$ cat config.mk
export PLATFORM = ihp-sg13g2
export DESIGN_NAME = morse_tx_scheduler
export DESIGN_NICKNAME = d
export VERILOG_FILES = /design/src/rtl/morse_tx_scheduler.sv
export SDC_FILE = /design/constraint.sdc
export NUM_CORES = 1
export LEC_CHECK = 0
export BUFFER_PORTS_ARGS = -buffer_cell sg13g2_buf_4
export CAP_MARGIN = 25
export CORE_ASPECT_RATIO = 2
export CORE_MARGIN = 24
export CORE_UTILIZATION = 40
export DETAILED_ROUTE_END_ITERATION = 10
export PLACE_DENSITY_LB_ADDON = 0.15
export SYNTH_ARGS = -nofsm -noshare
export SYNTH_HDL_FRONTEND = slang
export SYNTH_SLANG_ARGS = --single-unit
export TNS_END_PERCENT = 5
$ cat constraint.sdc
create_clock -name clk -period 1.9 [get_ports clk]
set_input_delay 0.38 -clock clk [delete_from_list [all_inputs] [get_ports clk]]
set_output_delay 0.38 -clock clk [all_outputs]
set_load 0.01 [all_outputs]
$ cat src/rtl/morse_tx_scheduler.sv
// morse_tx_scheduler
//
// Message-level sequencer for Mode 0 (Alphabet->Morse). Confirmed keypad
// characters are buffered in a FIFO and handed one at a time to the
// morse_encoder/buzzer_driver pair. The scheduler inserts the standard
// Morse silences: CHAR_GAP dot units after every sounded letter, and a
// space character stretches that silence to WORD_GAP units in total.
//
// Ports:
//   clk        in   system clock (1 MHz)
//   rst        in   synchronous, active-high reset
//   unit_tick  in   one-clk strobe per Morse dot unit
//   enable     in   mode gate; 0 stops new characters from being started
//   abort      in   one-clk pulse; flush FIFO, clear overflow, back to IDLE
//   char_in    in   ASCII code from keypad_decoder
//   char_push  in   one-clk pulse; write char_in into the FIFO
//   buz_busy   in   buzzer_driver busy flag
//   char_out   out  ASCII to morse_encoder, held from START until next pop
//   buz_start  out  one-clk start pulse to buzzer_driver
//   sched_busy out  scheduler is not IDLE
//   fifo_count out  number of stored entries
//   fifo_full  out  FIFO holds DEPTH entries
//   fifo_empty out  FIFO holds no entries
//   overflow   out  sticky; a push was dropped because the FIFO was full
//   ack_err    out  (ACK_TIMEOUT_EN only) sticky; buzzer never went busy
//
// Optional feature macro: ACK_TIMEOUT_EN
//   When defined, a character whose start pulse is not acknowledged by
//   buz_busy within four cycles is skipped and ack_err is raised.
//   When undefined, WAIT_ACK waits forever and ack_err does not exist.

module morse_tx_scheduler #(
    parameter int DEPTH    = 16,
    parameter int CHAR_GAP = 3,
    parameter int WORD_GAP = 7
) (
    input  logic                     clk,
    input  logic                     rst,
    input  logic                     unit_tick,
    input  logic                     enable,
    input  logic                     abort,
    input  logic [7:0]               char_in,
    input  logic                     char_push,
    input  logic                     buz_busy,
    output logic [7:0]               char_out,
    output logic                     buz_start,
    output logic                     sched_busy,
    output logic [$clog2(DEPTH):0]   fifo_count,
    output logic                     fifo_full,
    output logic                     fifo_empty,
`ifdef ACK_TIMEOUT_EN
    output logic                     ack_err,
`endif
    output logic                     overflow
);

    localparam int PTR_W = $clog2(DEPTH);
    localparam int CNT_W = PTR_W + 1;
    localparam int GAP_W = $clog2(WORD_GAP + 1);

    localparam logic [CNT_W-1:0] FULL_CNT = CNT_W'(DEPTH);
    localparam logic [GAP_W-1:0] CHAR_TGT = GAP_W'(CHAR_GAP);
    // A space follows a letter whose CHAR_GAP has already elapsed, so it
    // only needs to add the remainder of the word gap.
    localparam logic [GAP_W-1:0] WORD_TGT = GAP_W'(WORD_GAP - CHAR_GAP);

    typedef enum logic [2:0] {
        S_IDLE,
        S_START,
        S_WAIT_ACK,
        S_WAIT_DONE,
        S_GAP
    } state_t;

    state_t             state_q,   state_d;
    logic [PTR_W-1:0]   rd_ptr_q,  rd_ptr_d;
    logic [PTR_W-1:0]   wr_ptr_q,  wr_ptr_d;
    logic [CNT_W-1:0]   count_q,   count_d;
    logic               overflow_q, overflow_d;
    logic [7:0]         char_out_q, char_out_d;
    logic               buz_start_q, buz_start_d;
    logic [GAP_W-1:0]   gap_cnt_q, gap_cnt_d;
    logic [GAP_W-1:0]   gap_tgt_q, gap_tgt_d;
`ifdef ACK_TIMEOUT_EN
    logic [2:0]         ack_cnt_q, ack_cnt_d;
    logic               ack_err_q, ack_err_d;
    // START plus three WAIT_ACK cycles gives four cycles without busy.
    localparam logic [2:0] ACK_LIMIT = 3'd2;
`endif

    logic [7:0]         mem_q [DEPTH];
    logic [7:0]         head;
    logic               is_full;
    logic               is_empty;
    logic               push_ok;
    logic               pop;

    assign head     = mem_q[rd_ptr_q];
    assign is_full  = (count_q == FULL_CNT);
    assign is_empty = (count_q == '0);

    // Next-state logic for the sequencer FSM and the FIFO bookkeeping.
    // The FSM decides whether the head is popped this cycle; a push into a
    // full FIFO is still accepted when that pop frees a slot. abort is
    // applied last so it overrides everything except char_out.
    always_comb begin
        state_d     = state_q;
        rd_ptr_d    = rd_ptr_q;
        wr_ptr_d    = wr_ptr_q;
        count_d     = count_q;
        overflow_d  = overflow_q;
        char_out_d  = char_out_q;
        buz_start_d = 1'b0;
        gap_cnt_d   = gap_cnt_q;
        gap_tgt_d   = gap_tgt_q;
`ifdef ACK_TIMEOUT_EN
        ack_cnt_d   = ack_cnt_q;
        ack_err_d   = ack_err_q;
`endif
        pop         = 1'b0;
        push_ok     = 1'b0;

        case (state_q)
            S_IDLE: begin
                if (enable && !is_empty) begin
                    pop        = 1'b1;
                    char_out_d = head;
                    if ((head >= 8'h41) && (head <= 8'h5A)) begin
                        state_d     = S_START;
                        buz_start_d = 1'b1;
                    end else if (head == 8'h20) begin
                        state_d   = S_GAP;
                        gap_tgt_d = WORD_TGT;
                        gap_cnt_d = '0;
                    end
                end
            end
            S_START: begin
                state_d = S_WAIT_ACK;
`ifdef ACK_TIMEOUT_EN
                ack_cnt_d = 3'd0;
`endif
            end
            S_WAIT_ACK: begin
                if (buz_busy) begin
                    state_d = S_WAIT_DONE;
                end
`ifdef ACK_TIMEOUT_EN
                else if (ack_cnt_q == ACK_LIMIT) begin
                    state_d   = S_GAP;
                    gap_tgt_d = CHAR_TGT;
                    gap_cnt_d = '0;
                    ack_err_d = 1'b1;
                end else begin
                    ack_cnt_d = ack_cnt_q + 3'd1;
                end
`endif
            end
            S_WAIT_DONE: begin
                if (!buz_busy) begin
                    state_d   = S_GAP;
                    gap_tgt_d = CHAR_TGT;
                    gap_cnt_d = '0;
                end
            end
            S_GAP: begin
                if (gap_cnt_q == gap_tgt_q) begin
                    state_d   = S_IDLE;
                    gap_cnt_d = '0;
                end else if (unit_tick) begin
                    gap_cnt_d = gap_cnt_q + 1'b1;
                end
            end
            default: begin
                state_d = S_IDLE;
            end
        endcase

        push_ok = char_push && (!is_full || pop);
        if (char_push && !push_ok) begin
            overflow_d = 1'b1;
        end
        if (push_ok) begin
            wr_ptr_d = wr_ptr_q + 1'b1;
        end
        if (pop) begin
            rd_ptr_d = rd_ptr_q + 1'b1;
        end
        case ({push_ok, pop})
            2'b10:   count_d = count_q + 1'b1;
            2'b01:   count_d = count_q - 1'b1;
            default: count_d = count_q;
        endcase

        if (abort) begin
            push_ok     = 1'b0;
            pop         = 1'b0;
            state_d     = S_IDLE;
            rd_ptr_d    = '0;
            wr_ptr_d    = '0;
            count_d     = '0;
            overflow_d  = 1'b0;
            char_out_d  = char_out_q;
            buz_start_d = 1'b0;
            gap_cnt_d   = '0;
`ifdef ACK_TIMEOUT_EN
            ack_cnt_d   = 3'd0;
            ack_err_d   = 1'b0;
`endif
        end
    end

    // State and registered outputs. Reset wins over everything on the same
    // edge, so a pending start pulse is cut.
    always_ff @(posedge clk) begin
        if (rst) begin
            state_q     <= S_IDLE;
            rd_ptr_q    <= '0;
            wr_ptr_q    <= '0;
            count_q     <= '0;
            overflow_q  <= 1'b0;
            char_out_q  <= 8'h00;
            buz_start_q <= 1'b0;
            gap_cnt_q   <= '0;
            gap_tgt_q   <= '0;
`ifdef ACK_TIMEOUT_EN
            ack_cnt_q   <= 3'd0;
            ack_err_q   <= 1'b0;
`endif
        end else begin
            state_q     <= state_d;
            rd_ptr_q    <= rd_ptr_d;
            wr_ptr_q    <= wr_ptr_d;
            count_q     <= count_d;
            overflow_q  <= overflow_d;
            char_out_q  <= char_out_d;
            buz_start_q <= buz_start_d;
            gap_cnt_q   <= gap_cnt_d;
            gap_tgt_q   <= gap_tgt_d;
`ifdef ACK_TIMEOUT_EN
            ack_cnt_q   <= ack_cnt_d;
            ack_err_q   <= ack_err_d;
`endif
        end
    end

    // FIFO storage has no reset; the pointers alone define what is valid.
    always_ff @(posedge clk) begin
        if (!rst && push_ok) begin
            mem_q[wr_ptr_q] <= char_in;
        end
    end

    assign char_out   = char_out_q;
    assign buz_start  = buz_start_q;
    assign sched_busy = (state_q != S_IDLE);
    assign fifo_count = count_q;
    assign fifo_full  = is_full;
    assign fifo_empty = is_empty;
    assign overflow   = overflow_q;
`ifdef ACK_TIMEOUT_EN
    assign ack_err    = ack_err_q;
`endif

endmodule

==> flow_metrics.py, run 1 <==
metrics = {
    "status": {
        "status": "complete, but fails checks",
        "violations": "fanout limit",
    },
    "timing": {
        "fin_skew_ps": 8.51,
        "setup_viol": 0,
        "setup_slack_ps": 129,
        "post-route-period-util": 0.932,
        "drv_fanout": 1,
        "relSlewSlack": 0.839,
        "fmax_ghz": 0.565,
        "period_needed_ps": 1770,
        "hold_viol": 0,
        "rsz0062_at_grt": "no",
        "worst_slew_pin_slew_ps": 402,
        "hold_slack_ps": 163,
        "tns_ps": 0,
        "drv_slew": 0,
    },
    "cells_and_area": {
        "stdcell_area_mm2": 0.0173,
        "diodes": 0,
        "final_net_count": 858,
        "syn_to_final_growth_pct": 21.5,
        "fill_cells": 1863,
        "layout_common_cells": "163 x dfrbpq_1, 163 x tiehi, 131 x mux2_1",
        "drive_above_1_share": 0.145,
    },
    "global_route": {
        "gr-usage-all-layers": 0.0611,
        "grt_overflow_total": 0,
        "grt_antenna_before_repair": 0,
        "grt_max_degree": 17,
        "first_global_vias": 5343,
        "grt_pass1_wl_um": 39000,
    },
    "floorplanning": {
        "die_h_um": 315,
        "rows": 69,
        "die-width_um": 181,
        "fp.dieArea_mm2": 0.0571,
        "taps": 0,
        "core_area_mm2": 0.0347,
        "ios": 33,
        "initial_core_util": 0.410,
    },
    "synthesis": {
        "synth.largest_area_cell": "dfrbpq_1",
        "yosys_warnings": 1,
        "syn_area_mm2": 0.0142,
        "synth_cells": 589,
        "synth-seq-area-share": 0.562,
        "synth_top_area_frac": 0.562,
        "netlist-cell-type-count": 35,
        "synthTopCellsByArea": "dfrbpq_1 56%, mux2_1 17%, mux4_1 8.6%",
        "avgSynthCellArea_um2": 24.1,
        "synth_seq_cells": 163,
        "synthFlopType": "dfrbpq_1",
    },
    "critical_path": {
        "critPathLaunchType": "flip-flop",
        "reg2reg_setup_slack_ps": 130,
        "r2r-end": "mem_q[13][3]$_DFFE_PP_",
        "crit_chain": "nor3_2, inv_4, o21ai_1, buf_1, nand4_1, nor2_1, buf_2, mux2_1",
        "cp_slowest_stage_delay_ps": 240,
        "worst-path-max-fanout": 8,
        "cp.arrival_ps": 2020,
        "reg2reg_depth": 8,
        "path_class": "flip-flop to flip-flop",
        "endpoint_kind": "flip-flop",
        "crit_required_ps": 2150,
        "slowest_stage": "nor3_2",
        "r2r_start": "state_q[2]$_SDFFE_PP0P_",
    },
    "detailed_routing": {
        "wl_metal4_um": 565,
        "vias": 5067,
        "detail_route.wl_per_cell_um": 30.1,
        "wl_metal3_um": 8930,
        "ant_nets": 0,
        "dr.first_iter.drc_count": 248,
        "via_per_inst": 6.00,
        "drc_errors": 0,
        "metal2_length_um": 15900,
        "wirelength_um": 25400,
        "first_pass_iters": 4,
    },
    "hold_path": {
        "min_to": "gap_tgt_q[1]$_SDFFE_PP0P_",
        "worstHoldStart": "rst",
        "min_path_type": "input pin to flip-flop",
        "holdPathStages": 2,
    },
    "pwr": {
        "intPower_mw": 7.48,
        "power.static_leakage_nw": 1200,
        "power_density_mw_per_mm2": 514,
        "power_switching_mw": 1.39,
        "p_clk_frac": 0.410,
        "sequentialPowerShare": 0.545,
        "p_sw_frac": 0.157,
        "ir_drop_mv": 6.38,
        "p_comb_frac": 0.046,
        "p_total_mw": 8.88,
    },
    "cts": {
        "h-tree-depth": 5,
        "cts_made_buffers": 49,
        "cts_tree": "built",
        "clock_latency_ps": 370,
        "ctsLongestPathBuffers": 3,
        "clock-root-buffer": "buf_8",
        "clock-sinks": 163,
        "path_clk_slew_ps": 30,
    },
    "placed_design": {
        "port_buffers": 32,
        "post-place-ws_ps": 74.1,
        "place_area_mm2": 0.0157,
        "routabilityCongestion": 0.503,
        "dp_hpwl_um": 19900,
    },
    "run": {
        "cap_viol_max_count": 0,
    },
}
## sequential cells by signal (all words and copies together), names as in the netlist, 2 cells and up, named ones only
register	count
char_out	8
fifo_count	5
gap_cnt_q	3
gap_tgt_q	2
mem_q	128
rd_ptr_q	4
state_q	3
wr_ptr_q	4
## cell families (layout without fill, tap and decap cells)
family	after synthesis	in the layout	synth area share
and+or+nand+nor	124	124	0.0790
xor gates and xnor gates	11	11	0.0112
muxes	163	163	0.253
DFF	163	163	0.562
other	1	163	0.000510
AOI/OAI and AO/OA	54	54	0.0396
buffers and inverters	73	166	0.0552
## per-stage QoR
step | std cells | utilization
floorplan | 751 | -
global placement | 792 | 0.454
detailed placement | 792 | 0.454
CTS | 844 | 0.498
global route | 844 | 0.498
finish | 844 | 0.498
## cells in the mapped netlist (9+ instances only)
master	instances
a22oi_1	16
nor2_1	35
mux4_1	32
buf_1	29
dfrbpq_1	163
buf_4	14
a21oi_1	19
inv_1	15
nor3_1	9
mux2_1	131
o21ai_1	9
nand2_1	32
## power by group through the flow
stage	logic, mW	clock network [mW]	registers [mW]
global route	0.450	3.83	4.84
finish	0.405	3.64	4.84
detailed placement	0.401	0	4.88
CTS	0.403	3.68	4.84
floorplan	0.277	0	4.86
global placement	0.394	0	4.87
## critical path, delay by kind of cell (launching register included)
kind	cells	cell delay, ps
DFF	1	230
and+or+nand+nor	3	600
buffers and inverters	3	430
muxes	1	210
AOI/OAI and AO/OA	1	170
## area by class of cell
class / count / area, um2 / share of cell area
sequential: 163 / 7990 / 0.462
multi-input combinational: 352 / 5450 / 0.316
clock buffer: 49 / 1500 / 0.0871
tie: 163 / 1180 / 0.0685
timing repair buffer: 98 / 1040 / 0.0604
inverter: 16 / 92.5 / 0.00536
clock inverter: 3 / 16.3 / 0.000945
## repair_timing
action                     4_1_cts  5_1_grt
setup buffers                    0        0
gates resized for setup          0        2
hold buffers                     0        0
setup endpoints to repair        0        2
## worst max path at each step
stage,from,endpoint
floorplan,enable,mem_q[3][0]$_DFFE_PP_
global placement,enable,mem_q[3][2]$_DFFE_PP_
detailed placement,enable,mem_q[8][3]$_DFFE_PP_
CTS,flip-flop,gap_tgt_q[1]$_SDFFE_PP0P_
global route,flip-flop,gap_cnt_q[0]$_SDFFE_PP0P_
finish,state_q[2]$_SDFFE_PP0P_,mem_q[13][3]$_DFFE_PP_
## layer usage
| layer | vias up | GRT usage | part of all wire |
|---|---|---|---|
| Metal1 | 2619 | - | - |
| Metal2 | 2353 | 0.180 | 0.63 |
| Metal3 | 95 | 0.0766 | 0.35 |
| Metal4 | 0 | 0.000550 | 0.022 |
| Metal5 | - | 0 | 0 |
Note: power is estimated with default switching activity, not from simulation.
==> inputs of run 2 (changes only) <==
Settings changed: MAX_ROUTING_LAYER set to Metal4.
==> run 2 against run 1 <==
  * The run still ends with fanout limit unresolved
  * Die area unchanged
  * Clock-buffer cell count unchanged
  * Cell count unchanged
  * Clock skew about the same
  * Routed wire length about the same
  * Utilization unchanged
  * Critical path depth unchanged
  * Critical endpoint is now mem_q[8][6]$_DFFE_PP_
  * Largest power group unchanged
  * Highest routed layer unchanged
==> flow_metrics.py, run 2 (synthesized netlist as in run 1, its figures left out) <==
metrics = {
    "critical_path": {
        "path_class": "flip-flop to flip-flop",
        "endpoint_kind": "flip-flop",
        "cp.arrival_ps": 2010,
        "path_buf_inv": 3,
        "cp_slowest_stage_delay_ps": 250,
        "slowest_stage": "nand4_1",
        "worst-path-max-fanout": 8,
        "crit_required_ps": 2150,
        "crit_chain": "nor3_2, inv_4, o21ai_1, buf_1, nand4_1, nor2_1, buf_2, mux2_1",
        "critPathTopFamily": "simple AND/OR/NAND/NOR gates",
        "critPathLaunchType": "flip-flop",
    },
    "placed_design": {
        "routabilityCongestion": 0.621,
        "place_area_mm2": 0.0157,
        "dp_hpwl_um": 19900,
        "port_buffers": 32,
    },
    "cts": {
        "cts_made_buffers": 49,
        "cts_tree": "built",
        "path_clk_slew_ps": 30,
        "ctsLongestPathBuffers": 3,
        "cts_resized": 0,
        "h-tree-depth": 5,
        "clock-sinks": 163,
        "clock-root-buffer": "buf_8",
        "cts_hold_buf": 0,
        "post-cts-setup-buffer-count": 0,
        "clock_latency_ps": 370,
    },
    "detailed_routing": {
        "wirelength_um": 25400,
        "first_pass_iters": 4,
        "ant_nets": 0,
        "vias": 5038,
        "dr.first_iter.drc_count": 306,
        "via_per_inst": 5.97,
        "detail_route.wl_per_cell_um": 30.1,
        "drc_errors": 0,
    },
    "cells_and_area": {
        "fill_cells": 1863,
        "final_net_count": 858,
        "diodes": 0,
        "largest_reg_flops": 128,
        "regMostFlops": "mem_q",
        "stdcell_area_mm2": 0.0173,
        "layout_common_cells": "163 x dfrbpq_1, 163 x tiehi, 131 x mux2_1",
        "drive_above_1_share": 0.145,
        "final_util": 0.498,
        "syn_to_final_growth_pct": 21.5,
    },
    "floorplanning": {
        "ios": 33,
        "core_area_mm2": 0.0347,
        "fp.dieArea_mm2": 0.0571,
        "die_h_um": 315,
        "initial_core_util": 0.410,
        "taps": 0,
        "die-width_um": 181,
        "rows": 69,
    },
    "global_route": {
        "grt_pass1_wl_um": 39100,
        "grt_overflow_total": 0,
        "grt_antenna_before_repair": 0,
        "grt_max_degree": 17,
        "gr-usage-all-layers": 0.0848,
        "first_global_vias": 5380,
    },
    "timing": {
        "setup_viol": 0,
        "fin_skew_ps": 8.15,
        "worst_slew_pin_slew_ps": 402,
        "drv_slew": 0,
        "fmax_ghz": 0.568,
        "relSlewSlack": 0.840,
        "post-route-period-util": 0.927,
        "tns_ps": 0,
        "rsz0062_at_grt": "no",
        "period_needed_ps": 1760,
        "drv_fanout": 1,
        "hold_viol": 0,
    },
    "status": {
        "status": "complete, but fails checks",
        "violations": "fanout limit",
    },
    "run": {
        "cap_viol_max_count": 0,
    },
    "hold_path": {
        "min_path_type": "input pin to flip-flop",
    },
    "pwr": {
        "power.static_leakage_nw": 1200,
        "power_density_mw_per_mm2": 514,
        "ir_drop_mv": 6.39,
    },
}
==> run 2: cell counts in the layout (fill, tap and decap cells not counted) <==
No cell type changed its count.
==> run 2: worst paths after layout <==
kind / start / endpoint / slack [ps] / depth (start not counted)
max: state_q[2]$_SDFFE_PP0P_ / mem_q[8][6]$_DFFE_PP_ / 140 / 8
min: rst / gap_tgt_q[1]$_SDFFE_PP0P_ / 160 / 2
max reg2reg: state_q[2]$_SDFFE_PP0P_ / mem_q[8][6]$_DFFE_PP_ / 140 / 8
min reg2reg: overflow$_SDFFE_PP0P_ / overflow$_SDFFE_PP0P_ / 290 / 2
==> run 2: layout make-up <==
cell class | instances | area [um2] | share of cell area
multi-input cells | 352 | 5450 | 0.316
flip-flops and latches | 163 | 7990 | 0.462
tie cells | 163 | 1180 | 0.0685
clock inverters | 3 | 16.3 | 0.000945
repair buffers | 98 | 1040 | 0.0604
clock buffers | 49 | 1500 | 0.0871
inverters | 16 | 92.5 | 0.00536
==> run 2: stage by stage <==
step / hold slack [ps] / instances / worst slack, ps / power [mW]
2_1_floorplan: 275 / 751 / 390 / 5.13
3_3_place_gp: 280 / 792 / 82.8 / 5.27
3_5_place_dp: 285 / 792 / 74.1 / 5.28
4_1_cts: 138 / 844 / 106 / 8.92
5_1_grt: 111 / 844 / 3.56 / 9.12
6_report: 163 / 844 / 139 / 8.87
==> run 2: where the power goes <==
part / internal [mW] / switching, mW / total [mW]
clock: 2.50 / 1.13 / 3.63
combinational: 0.192 / 0.211 / 0.403
sequential: 4.79 / 0.0449 / 4.84
total: 7.48 / 1.39 / 8.87
==> run 2: per-layer routing <==
metal,global-route usage,vias up,part of all wire,routed length (um)
Metal1,-,2621,-,-
Metal2,0.179,2322,0.61,15500
Metal3,0.0768,95,0.35,8960
Metal4,0.000550,0,0.034,858
Metal5,-,-,0,0
==> inputs of run 3 (changes only) <==
Settings changed: CORE_ASPECT_RATIO 2 to 1.1, CORE_UTILIZATION 40 to 60, PLACE_DENSITY set to 0.85, PLACE_DENSITY_LB_ADDON 0.15 to unset.
==> run 3 against run 2 <==
  * The run still ends with fanout limit unresolved
  * Sequential power hardly changed
  * Non-clock buffer count stayed put
  * Die area is 28% lower
  * Via count is 5.2% higher
  * Utilization is 25 points higher
  * Setup slack worse by 65 ps
  * Largest cell class unchanged
==> flow_metrics.py, run 3 (synthesized netlist as in run 1, its figures left out) <==
metrics = {
    "critical_path": {
        "r2r_start": "state_q[2]$_SDFFE_PP0P_",
        "critPathLaunchType": "flip-flop",
        "crit_start": "state_q[2]$_SDFFE_PP0P_",
        "endpoint_kind": "flip-flop",
        "reg2reg_depth": 8,
        "worst-path-max-fanout": 7,
        "crit_end": "mem_q[12][1]$_DFFE_PP_",
        "cp.arrival_ps": 2070,
        "r2r-end": "mem_q[12][1]$_DFFE_PP_",
        "path_class": "flip-flop to flip-flop",
        "reg2reg_setup_slack_ps": 70,
        "crit_required_ps": 2140,
    },
    "placed_design": {
        "port_buffers": 32,
        "place_area_mm2": 0.0157,
        "placed_cells": 791,
        "dp_hpwl_um": 17700,
        "post-place-ws_ps": -3.23,
        "routabilityCongestion": 0.627,
    },
    "detailed_routing": {
        "wl_metal3_um": 10500,
        "via_per_inst": 6.28,
        "ant_nets": 0,
        "detail_route.wl_per_cell_um": 30.3,
        "vias": 5301,
        "wl_metal4_um": 1060,
        "dr.first_iter.drc_count": 245,
        "top_layer": "Metal4",
        "drc_errors": 0,
        "wirelength_um": 25500,
        "metal2_length_um": 13900,
        "first_pass_iters": 4,
    },
    "cts": {
        "cts_made_buffers": 49,
        "clock-root-buffer": "buf_8",
        "h-tree-depth": 5,
        "path_clk_slew_ps": 30,
        "ctsLongestPathBuffers": 3,
        "cts_tree": "built",
        "clock_latency_ps": 370,
        "clock-sinks": 163,
    },
    "cells_and_area": {
        "drive_above_1_share": 0.142,
        "final_util": 0.745,
        "diodes": 0,
        "syn_to_final_growth_pct": 21.8,
        "regMostFlops": "mem_q",
        "layout_common_cells": "163 x tiehi, 161 x dfrbpq_1, 131 x mux2_1",
        "fill_cells": 872,
        "stdcell_area_mm2": 0.0173,
        "final_common_cell": "tiehi",
        "final_net_count": 858,
        "largest_reg_flops": 128,
        "finalNonFillerCells": 844,
    },
    "global_route": {
        "grt_antenna_before_repair": 0,
        "grt_pass1_wl_um": 40200,
        "gr-usage-all-layers": 0.117,
        "grt_overflow_total": 0,
        "grt_max_degree": 17,
        "first_global_vias": 5587,
    },
    "timing": {
        "setup_viol": 0,
        "setup_slack_ps": 73.6,
        "hold_slack_ps": 164,
        "relSlewSlack": 0.856,
        "period_needed_ps": 1830,
        "drv_fanout": 1,
        "fmax_ghz": 0.548,
        "drv_slew": 0,
        "tns_ps": 0,
        "post-route-period-util": 0.961,
        "worst_slew_pin_slew_ps": 362,
        "fin_skew_ps": 14.4,
        "rsz0062_at_grt": "yes",
        "hold_viol": 0,
    },
    "status": {
        "violations": "fanout limit",
        "status": "complete, but fails checks",
    },
    "floorplanning": {
        "die-width_um": 195,
        "core_area_mm2": 0.0232,
        "rows": 42,
        "die_h_um": 209,
        "ios": 33,
        "taps": 0,
        "fp.dieArea_mm2": 0.0408,
        "initial_core_util": 0.612,
    },
    "run": {
        "cap_viol_max_count": 0,
    },
    "pwr": {
        "ir_drop_mv": 6.96,
        "p_total_mw": 8.85,
        "power.static_leakage_nw": 509,
        "power_density_mw_per_mm2": 511,
    },
    "hold_path": {
        "min_path_type": "input pin to flip-flop",
    },
}
[run 3: changes by cell type in the layout (fill, tap and decap cells not counted)]
cell	previous run	this run
dfrbpq_2	0	2
buf_8	36	37
buf_4	33	39
buf_2	24	15
dfrbpq_1	163	161
nand2_2	2	0
nand2_1	30	32
buf_1	38	40
[run 3: critical path: stages (launching register included)]
cell and delay [ps]:
dfrbpq_1 230, nor3_2 210, inv_4 50, o21ai_1 260
buf_1 150, nand4_1 260, nor2_1 170, buf_2 180
mux2_1 180
[run 3: where the power goes]
part           internal, mW  switching [mW]
Sequential             4.79          0.0432
Combinational         0.188           0.220
Clock                  2.50            1.11
[run 3: worst min path at each step]
stage	startpoint	end	slack [ps]	cells past startpoint
floorplan	gap_tgt_q[2]$_SDFFE_PP0P_	gap_tgt_q[2]$_SDFFE_PP0P_	270	2
global placement	overflow$_SDFFE_PP0P_	overflow$_SDFFE_PP0P_	270	2
detailed placement	overflow$_SDFFE_PP0P_	overflow$_SDFFE_PP0P_	280	2
CTS	rst	gap_tgt_q[1]$_SDFFE_PP0P_	150	2
global route	rst	gap_tgt_q[1]$_SDFFE_PP0P_	140	2
finish	rst	gap_tgt_q[1]$_SDFFE_PP0P_	160	2
[run 3: layout make-up]
cell class                      count  area [um2]  share of cell area
Clock buffer                       49        1500              0.0869
Sequential cell                   163        7990               0.461
Multi-Input combinational cell    352        5440               0.314
Timing Repair Buffer               98        1090              0.0628
Clock inverter                      3        16.3            0.000943
Inverter                           16        92.5             0.00534
Tie cell                          163        1180              0.0683
[run 3: what timing repair did]
item / 4_1_cts / 5_1_grt
hold buffers: 0 / 0
resized for setup: 0 / 12
endpoints found under the setup margin: 0 / 99
setup buffers: 0 / 1
hold endpoints to repair: 0 / 0
[run 3: routing by layer]
layer,global-route usage,vias to the layer above
Metal1,-,2630
Metal2,0.222,2502
Metal3,0.124,169
Metal4,0.00310,0
Metal5,-,-
